**src/rtl/vga_timing_gen.sv**
```systemverilog
// vga_timing_gen: 640x480@60 VGA timing on the 25 MHz pixel clock.
// Requests pixels one cycle ahead, then registers sync, RGB and frame pulse.
module vga_timing_gen #(
    parameter int H_SYNC   = 96,
    parameter int H_BACK   = 48,
    parameter int H_VALID  = 640,
    parameter int H_FRONT  = 16,
    parameter int V_SYNC   = 2,
    parameter int V_BACK   = 33,
    parameter int V_VALID  = 480,
    parameter int V_FRONT  = 10,
    parameter bit SYNC_POL = 1'b0,
    parameter int RGB_W    = 16
) (
    input  logic             vga_clk,
    input  logic             sys_rst,
    input  logic [RGB_W-1:0] pix_data,
    output logic             pix_data_req,
    output logic [9:0]       pix_x,
    output logic [9:0]       pix_y,
    output logic             vga_hs,
    output logic             vga_vs,
    output logic [RGB_W-1:0] vga_rgb,
    output logic             frame_start
);

    localparam int H_TOTAL = H_SYNC + H_BACK + H_VALID + H_FRONT;
    localparam int V_TOTAL = V_SYNC + V_BACK + V_VALID + V_FRONT;

    localparam logic [9:0] H_LAST   = 10'(H_TOTAL - 1);
    localparam logic [9:0] V_LAST   = 10'(V_TOTAL - 1);
    localparam logic [9:0] H_SYN_E  = 10'(H_SYNC);
    localparam logic [9:0] V_SYN_E  = 10'(V_SYNC);
    localparam logic [9:0] H_ACT_LO = 10'(H_SYNC + H_BACK);
    localparam logic [9:0] H_ACT_HI = 10'(H_SYNC + H_BACK + H_VALID - 1);
    localparam logic [9:0] H_REQ_LO = 10'(H_SYNC + H_BACK - 1);
    localparam logic [9:0] H_REQ_HI = 10'(H_SYNC + H_BACK + H_VALID - 2);
    localparam logic [9:0] V_ACT_LO = 10'(V_SYNC + V_BACK);
    localparam logic [9:0] V_ACT_HI = 10'(V_SYNC + V_BACK + V_VALID - 1);

    logic [9:0]       cnt_h_q, cnt_h_d;
    logic [9:0]       cnt_v_q, cnt_v_d;
    logic             hs_d, vs_d, act_d, req_d, fs_d, v_win;
    logic [RGB_W-1:0] rgb_d;
    logic             hs_q, vs_q, fs_q;
    logic [RGB_W-1:0] rgb_q;

    // Counter next state: line wraps at H_LAST, line count advances on wrap
    always_comb begin
        cnt_h_d = cnt_h_q + 10'd1;
        cnt_v_d = cnt_v_q;
        if (cnt_h_q == H_LAST) begin
            cnt_h_d = '0;
            cnt_v_d = (cnt_v_q == V_LAST) ? '0 : cnt_v_q + 10'd1;
        end
    end

    // Timing decode; the request window leads the active window by one pixel
    always_comb begin
        hs_d  = cnt_h_q < H_SYN_E;
        vs_d  = cnt_v_q < V_SYN_E;
        v_win = (cnt_v_q >= V_ACT_LO) && (cnt_v_q <= V_ACT_HI);
        act_d = v_win && (cnt_h_q >= H_ACT_LO) && (cnt_h_q <= H_ACT_HI);
        req_d = v_win && (cnt_h_q >= H_REQ_LO) && (cnt_h_q <= H_REQ_HI);
        fs_d  = (cnt_h_q == '0) && (cnt_v_q == '0);
        rgb_d = act_d ? pix_data : '0;
    end

    // Pixel request and coordinates of the pixel wanted next cycle
    always_comb begin
        pix_data_req = req_d;
        pix_x        = 10'h3FF;
        pix_y        = 10'h3FF;
        if (req_d) begin
            pix_x = cnt_h_q - H_REQ_LO;
            pix_y = cnt_v_q - V_ACT_LO;
        end
    end

    // Horizontal and vertical position counters
    always_ff @(posedge vga_clk or posedge sys_rst) begin
        if (sys_rst) begin
            cnt_h_q <= '0;
            cnt_v_q <= '0;
        end else begin
            cnt_h_q <= cnt_h_d;
            cnt_v_q <= cnt_v_d;
        end
    end

    // Output registers, one cycle behind the decode
    always_ff @(posedge vga_clk or posedge sys_rst) begin
        if (sys_rst) begin
            hs_q  <= ~SYNC_POL;
            vs_q  <= ~SYNC_POL;
            rgb_q <= '0;
            fs_q  <= 1'b0;
        end else begin
            hs_q  <= hs_d ? SYNC_POL : ~SYNC_POL;
            vs_q  <= vs_d ? SYNC_POL : ~SYNC_POL;
            rgb_q <= rgb_d;
            fs_q  <= fs_d;
        end
    end

    assign vga_hs      = hs_q;
    assign vga_vs      = vs_q;
    assign vga_rgb     = rgb_q;
    assign frame_start = fs_q;

endmodule

```
**config.mk**
```make
export PLATFORM = asap7
export DESIGN_NAME = vga_timing_gen
export DESIGN_NICKNAME = d
export VERILOG_FILES = /design/src/rtl/vga_timing_gen.sv
export SDC_FILE = /design/constraint.sdc
export NUM_CORES = 1
export LEC_CHECK = 0
export ABC_AREA = 1
export ABC_CLOCK_PERIOD_IN_PS = 440
export BUFFER_PORTS_ARGS = -buffer_cell BUFx2_ASAP7_75t_R
export CAP_MARGIN = 20
export CORE_MARGIN = 1
export CORE_UTILIZATION = 34
export CORNER = WC
export CTS_CLUSTER_DIAMETER = 50
export DETAILED_ROUTE_END_ITERATION = 12
export HOLD_SLACK_MARGIN = 12.0
export PLACE_DENSITY_LB_ADDON = 0.1
export SLEW_MARGIN = 20
export SYNTH_ARGS = -nofsm -noshare
export SYNTH_HDL_FRONTEND = slang
export SYNTH_SLANG_ARGS = --single-unit
```
**constraint.sdc**
```tcl
# times in ps, capacitances in fF
create_clock -name vga_clk -period 440 [get_ports vga_clk]
set_clock_uncertainty 15 [all_clocks]
set_input_delay 88 -clock vga_clk [delete_from_list [all_inputs] [get_ports vga_clk]]
set_output_delay 88 -clock vga_clk [all_outputs]
set_load 10 [all_outputs]
```
==> flow_metrics.py, run 1 <==
metrics = {
    "synthesis": {
        "netlist.top_cell.by_area": "DFFASRHQNx1_ASAP7_75t_R",
        "syn_inst": 285,
        "async_reset_ff_frac": 1.000,
        "synth.distinct_cells": 30,
        "synthTopCellsByCount": "INVx1_ASAP7_75t_R, DFFASRHQNx1_ASAP7_75t_R, NOR2x1_ASAP7_75t_R, NAND2x1_ASAP7_75t_R, NAND3x1_ASAP7_75t_R",
        "yosys_register_bits": 39,
        "yosys-top-cells-area": "DFFASRHQNx1_ASAP7_75t_R, NAND3x1_ASAP7_75t_R, NOR3x1_ASAP7_75t_R",
        "synth_top_flop_cell": "DFFASRHQNx1_ASAP7_75t_R",
        "post-synth-top-count-cell": "INVx1_ASAP7_75t_R",
        "postSynthAreaPerCell_sq_um": 0.1377,
        "synth_warnings": 1,
        "synth_top_area_share": 0.3768,
        "ys_seq_area_frac": 0.3768,
        "post_synthesis_instance_area_sq_um": 39.24,
    },
    "place": {
        "dpl_cell_area_sq_um": 53.42,
        "placed_wire_length_estimate_microns": 668.3,
        "gp_routability_congestion": 0.5557,
        "dp.cells": 520,
        "portBuffers": 57,
    },
    "power_and_ir_drop": {
        "power.switching_uw": 34.63,
        "max-vdd-ir-drop_mv": 1.116,
        "report.power.total_uw": 108.9,
        "power.density_cell_area_mw_per_mm2": 1934,
        "power.share.sequential": 0.424,
        "switching_share": 0.3180,
        "cell_internal_pwr_uw": 73.53,
        "cell_leakage_power_nw": 738.6,
        "p_clk_frac": 0.505,
        "power_frac_comb": 0.071,
    },
    "sta": {
        "final.setup.tns_ps": -2763,
        "report.final.setup_viol": 21,
        "min_period_ps": 576.0,
        "worst_slew_margin_rel": 0.5334,
        "tightest_slew_ps": 149.3,
        "setup_slack_ps": -136.0,
        "rsz0062_at_grt": "yes",
        "timing_max_transition_violations_final": 0,
        "fmax_mhz": 1736,
        "min_period_over_period": 1.309,
        "hold_viol": 0,
    },
    "global_routing": {
        "overflow": 0,
        "global_route_wire_length_before_repair_microns": 1314,
        "grt_start_max_net_pins": 22,
        "via_count_of_the_first_global_routing_pass": 2789,
        "globalRouteTotalUtil": 0.06315,
    },
    "worst_hold_path": {
        "timing.hold.worst_path_depth": 3,
        "timing.hold.worst_endpoint": "vga_rgb[12]$_DFF_PP0_",
        "worst_hold_startpoint": "pix_data[12]",
        "hp-class": "input pin to flop",
    },
    "final_layout": {
        "post-route-cell-area_sq_um": 56.29,
        "flow.area_growth_from_synthesis_pct": 43.48,
        "finish.cell_count_without_fillers": 532,
        "inserted_diodes": 0,
        "finish.net_count": 471,
        "layout-drive-gt1-share": 0.4317,
    },
    "setup_path": {
        "reg2reg_slack_ps": 14,
        "crit_fanout": 7,
        "worstRegToRegCells": 7,
        "arrival_ps": 473,
        "cp-end-kind": "primary output",
        "worst-endpoint-required_ps": 337,
        "crit-reg2reg-capture": "cnt_v_q[4]$_DFFE_PP0P_",
        "timing.critical_path.from_type": "flop",
        "r2r-start": "cnt_h_q[8]$_DFF_PP0_",
        "worst-setup-path-type": "flop to primary output",
    },
    "floorplan": {
        "dieHeight_microns": 12.74,
        "number_of_standard_cell_rows_in_the_floorplan": 39,
        "die_area_sq_um": 162.4,
        "ioPinCount": 58,
        "starting_density_of_the_core": 0.3485,
        "core_sq_um": 112.6,
        "die_extent_in_x_microns": 12.74,
    },
    "detailed_routing": {
        "drtAntennaViolNets": 0,
        "drc_errors": 0,
        "drtIter0Drc": 28,
        "drt-wirelength-per-cell_microns": 1.508,
        "drt-total-wl_microns": 802,
        "routed_via_density": 5.359,
        "dr_total_vias": 2851,
        "first_pass_iters": 2,
    },
    "outcome": {
        "failed_checks": "setup timing",
        "run_status": "finished, violations left",
    },
    "cts": {
        "cts_tree": "built",
        "clock_root_buffer": "BUFx4_ASAP7_75t_R",
        "clkSlewWorstSetupHoldPaths_ps": 38,
        "numCtsBuffers": 5,
        "cts_htree_levels": 2,
        "cts_buffer_depth": 2,
        "cts.sinks": 39,
        "worstSkewPairLatency_ps": 83,
        "postCtsHoldBufs": 0,
    },
    "flow_run": {
        "drv_cap": 0,
    },
}
[metal layers]
metal | wire length, microns | global-route usage
M4 | 43 | 0.01758
M2 | 291 | 0.1292
M6 | 0 | 0
M3 | 427 | 0.1383
M5 | 40 | 0.02143
M7 | 0 | 0
[sequential cells by signal, summed over array words and instances, names as in the netlist]
name / flops
cnt_h_q: 10
vga_rgb: 16
vga_vs: 1
cnt_v_q: 10
frame_start: 1
vga_hs: 1
[placed cells by master (no fill, tap or decap), types with 11 or more instances in the layout]
master                    n
AND2x2_ASAP7_75t_R       11
AOI21x1_ASAP7_75t_R      12
BUFx2_ASAP7_75t_R        98
BUFx6f_ASAP7_75t_R       27
DFFASRHQNx1_ASAP7_75t_R  39
INVx1_ASAP7_75t_R        61
NAND2x1_ASAP7_75t_R      23
NAND3x2_ASAP7_75t_R      14
NOR2x1_ASAP7_75t_R       26
NOR3x1_ASAP7_75t_R       21
TIEHIx1_ASAP7_75t_R      39
XOR2x2_ASAP7_75t_R       11
[power by group through the flow]
| stage | registers (mW) | clock network (mW) | logic [mW] |
|---|---|---|---|
| 3_5_place_dp | 0.0477 | 0 | 0.00763 |
| 2_1_floorplan | 0.0477 | 0 | 0.00462 |
| 3_3_place_gp | 0.0477 | 0 | 0.00757 |
| 6_report | 0.0462 | 0.0550 | 0.00768 |
| 4_1_cts | 0.0461 | 0.0566 | 0.00772 |
| 5_1_grt | 0.0461 | 0.0593 | 0.00838 |
[through the flow]
step                  util  setup WS [ps]  hold WS (ps)
global route        0.5000         -161.4         13.11
CTS                 0.4997         -141.2         15.54
floorplan                -         -80.36         72.91
global placement    0.4745         -63.85         100.0
detailed placement  0.4745         -65.92         100.9
finish              0.5000         -136.0         17.01
[logic make-up after synthesis]
group / Yosys count / synth area share
AOI/OAI and AO/OA: 29 / 0.07841
xor gates and xnor gates: 12 / 0.04905
buffers and inverters: 77 / 0.1141
DFF: 39 / 0.3768
other: 1 / 0.001115
and+or+nand+nor: 127 / 0.3805
[how the worst max path moves through the flow]
stage,to,slack (ps),cells past startpoint,startpoint
2_1_floorplan,pix_x[8],-80,8,cnt_v_q[3]$_DFFE_PP0P_
3_3_place_gp,pix_y[9],-64,9,cnt_h_q[1]$_DFF_PP0_
3_5_place_dp,pix_y[9],-66,9,cnt_h_q[1]$_DFF_PP0_
4_1_cts,pix_x[0],-141,9,cnt_v_q[8]$_DFFE_PP0P_
5_1_grt,pix_x[9],-161,9,cnt_v_q[8]$_DFFE_PP0P_
6_report,pix_x[5],-136,8,cnt_v_q[3]$_DFFE_PP0P_
[worst max-delay path: stages, from the launching register on]
cell,delay [ps]
DFFASRHQNx1_ASAP7_75t_R,106
AND2x4_ASAP7_75t_R,46
NAND2x2_ASAP7_75t_R,22
OAI21x1_ASAP7_75t_R,22
AND2x2_ASAP7_75t_R,34
AOI21x1_ASAP7_75t_R,40
BUFx6f_ASAP7_75t_R,56
NAND3x2_ASAP7_75t_R,19
BUFx6f_ASAP7_75t_R,37
[final cells by class]
type                            count  area (sq um)
Timing Repair Buffer              134         11.98
Fill cell                         616         56.29
Tie cell                           39         1.706
Clock buffer                        6        0.7144
Sequential cell                    39         14.78
Tap cell                           78         2.274
Inverter                           66         2.960
Clock inverter                      2        0.1750
Multi-Input combinational cell    168         21.70
[what timing repair did]
item | 4_1_cts | 5_1_grt
gates resized for setup | 66 | 2
setup buffers | 4 | 0
setup endpoints to repair | 21 | 22
pin swaps | 4 | 9
Note: power is estimated with default switching activity, not from simulation.
==> run 2, diff against run 1 <==
Settings changed: ABC_CLOCK_PERIOD_IN_PS 440 to 695, CORE_ASPECT_RATIO from default to 0.75.
Clock period 440 ps to 695 ps, I/O delays scaled along.
==> flow_metrics.py, run 2 (same netlist as run 1, synthesis figures left out) <==
metrics = {
    "outcome": {
        "run_status": "finished, final reports clean",
    },
    "sta": {
        "fmax_mhz": 1488,
        "final.setup.tns_ps": 0,
        "tightest_slew_ps": 176.8,
        "timing_max_transition_violations_final": 0,
        "hold_viol": 0,
        "worst_slew_margin_rel": 0.4475,
        "min_period_ps": 672.0,
        "report.final.setup_viol": 0,
        "min_period_over_period": 0.9669,
        "rsz0062_at_grt": "no",
    },
    "setup_path": {
        "timing.critical_path.from_type": "flop",
        "cp-end-kind": "primary output",
        "worst-setup-path-type": "flop to primary output",
        "crit_fanout": 12,
        "arrival_ps": 518,
        "worst-endpoint-required_ps": 541,
    },
    "detailed_routing": {
        "drt-m2-wl_microns": 376,
        "m4RoutedLength_microns": 56,
        "dr_total_vias": 2636,
        "m3RoutedLength_microns": 330,
        "routed.top_layer": "M5",
        "drtAntennaViolNets": 0,
        "drt-total-wl_microns": 781,
        "first_pass_iters": 4,
        "drtIter0Drc": 54,
        "drc_errors": 0,
        "drt-wirelength-per-cell_microns": 1.651,
        "routed_via_density": 5.573,
    },
    "cts": {
        "cts.sinks": 39,
        "numCtsBuffers": 5,
        "cts_htree_levels": 2,
        "cts_tree": "built",
        "worstSkewPairLatency_ps": 82,
        "cts_buffer_depth": 2,
        "clock_root_buffer": "BUFx4_ASAP7_75t_R",
        "postCtsHoldBufs": 0,
        "clkSlewWorstSetupHoldPaths_ps": 39,
    },
    "floorplan": {
        "number_of_standard_cell_rows_in_the_floorplan": 34,
        "starting_density_of_the_core": 0.3456,
        "core_sq_um": 113.5,
        "die_extent_in_x_microns": 14.40,
        "die_area_sq_um": 162.8,
        "dieHeight_microns": 11.30,
        "ioPinCount": 58,
    },
    "power_and_ir_drop": {
        "power.density_cell_area_mw_per_mm2": 1412,
        "cell_leakage_power_nw": 559.0,
        "max-vdd-ir-drop_mv": 0.7180,
    },
    "place": {
        "placed_wire_length_estimate_microns": 596.3,
        "dp.cells": 450,
        "gp_routability_congestion": 0.5409,
        "portBuffers": 57,
        "dpl_cell_area_sq_um": 46.50,
    },
    "global_routing": {
        "grt_start_max_net_pins": 26,
        "globalRouteTotalUtil": 0.05947,
        "via_count_of_the_first_global_routing_pass": 2480,
        "global_route_wire_length_before_repair_microns": 1216,
        "overflow": 0,
    },
    "flow_run": {
        "drv_cap": 0,
    },
    "final_layout": {
        "layout.filler_cells": 597,
        "final_cell_mix": "INVx1_ASAP7_75t_R, BUFx2_ASAP7_75t_R, DFFASRHQNx1_ASAP7_75t_R, TIEHIx1_ASAP7_75t_R, NOR2x1_ASAP7_75t_R",
        "flow.area_growth_from_synthesis_pct": 24.60,
        "largest_register_ffs": 16,
        "finish.cell_count_without_fillers": 473,
        "most_common_cell_after_layout_fill_and_taps_aside": "INVx1_ASAP7_75t_R",
        "layout-drive-gt1-share": 0.3259,
        "post-route-cell-area_sq_um": 48.89,
        "finish.net_count": 422,
        "inserted_diodes": 0,
    },
    "worst_hold_path": {
        "hp-class": "input pin to flop",
    },
}
[run 2: changes by cell type in the layout (fill, tap and decap cells not counted), sizes merged]
cell and delta:
BUF -49
[run 2: repair_timing]
item                       4_1_cts  5_1_grt
resized for setup               15       10
setup endpoints to repair       19       19
gates cloned                     0        1
setup buffers                    8        6
[run 2: worst paths after layout]
path | cells past startpoint | slack, ps | start | to
setup / recovery | 8 | 23 | cnt_h_q[1]$_DFF_PP0_ | pix_y[2]
hold / removal | 3 | 68 | pix_data[13] | vga_rgb[13]$_DFF_PP0_
setup reg to reg | 5 | 237 | cnt_h_q[8]$_DFF_PP0_ | cnt_v_q[4]$_DFFE_PP0P_
hold reg to reg | 2 | 103 | cnt_v_q[7]$_DFFE_PP0P_ | cnt_v_q[7]$_DFFE_PP0P_
max in group asynchronous | 3 | 433 | sys_rst | cnt_v_q[9]$_DFFE_PP0P_
min in group asynchronous | 2 | 77 | sys_rst | vga_rgb[14]$_DFF_PP0_
[run 2: power breakdown]
part           leakage [nW]  switching [mW]  internal (mW)
Combinational           470         0.00319        0.00123
Clock                  15.3          0.0188         0.0161
Sequential             73.9               0         0.0292
[run 2: metrics by stage]
stage	util	power (mW)	setup slack, ps	hold slack (ps)
CTS	0.4245	0.06974	2.483	68.04
global route	0.4306	0.07180	3.481	67.01
detailed placement	0.4096	0.03503	69.65	78.72
floorplan	-	0.03327	106.2	75.71
finish	0.4306	0.06904	23.03	67.80
global placement	0.4096	0.03504	76.43	79.21
[run 2: worst max-delay path, cell delays in order, from the launching register on]
cell and delay [ps]:
DFFASRHQNx1_ASAP7_75t_R 114, NOR2x2_ASAP7_75t_R 43, NAND2x2_ASAP7_75t_R 34, NAND2x2_ASAP7_75t_R 32
OR2x2_ASAP7_75t_R 39, AOI21x1_ASAP7_75t_R 24, BUFx4f_ASAP7_75t_R 56, NAND3x1_ASAP7_75t_R 36
BUFx3_ASAP7_75t_R 52
[run 2: cell type report]
type / count / area [sq um] / share of cell area
timing repair buffer: 85 / 6.663 / 0.1363
multi-input combinational: 168 / 19.93 / 0.4077
tap: 68 / 1.983 / 0.04056
inverter: 66 / 2.931 / 0.05995
clock inverter: 2 / 0.1750 / 0.003579
clock buffer: 6 / 0.7144 / 0.01461
tie: 39 / 1.706 / 0.03489
sequential: 39 / 14.78 / 0.3024
[run 2: routing by layer]
| metal | GRT usage | vias to the layer above |
|---|---|---|
| M1 | - | 1066 |
| M2 | 0.1542 | 1428 |
| M3 | 0.1055 | 111 |
| M4 | 0.02035 | 31 |
| M5 | 0.01105 | 0 |
| M6 | 0 | 0 |
| M7 | 0 | - |
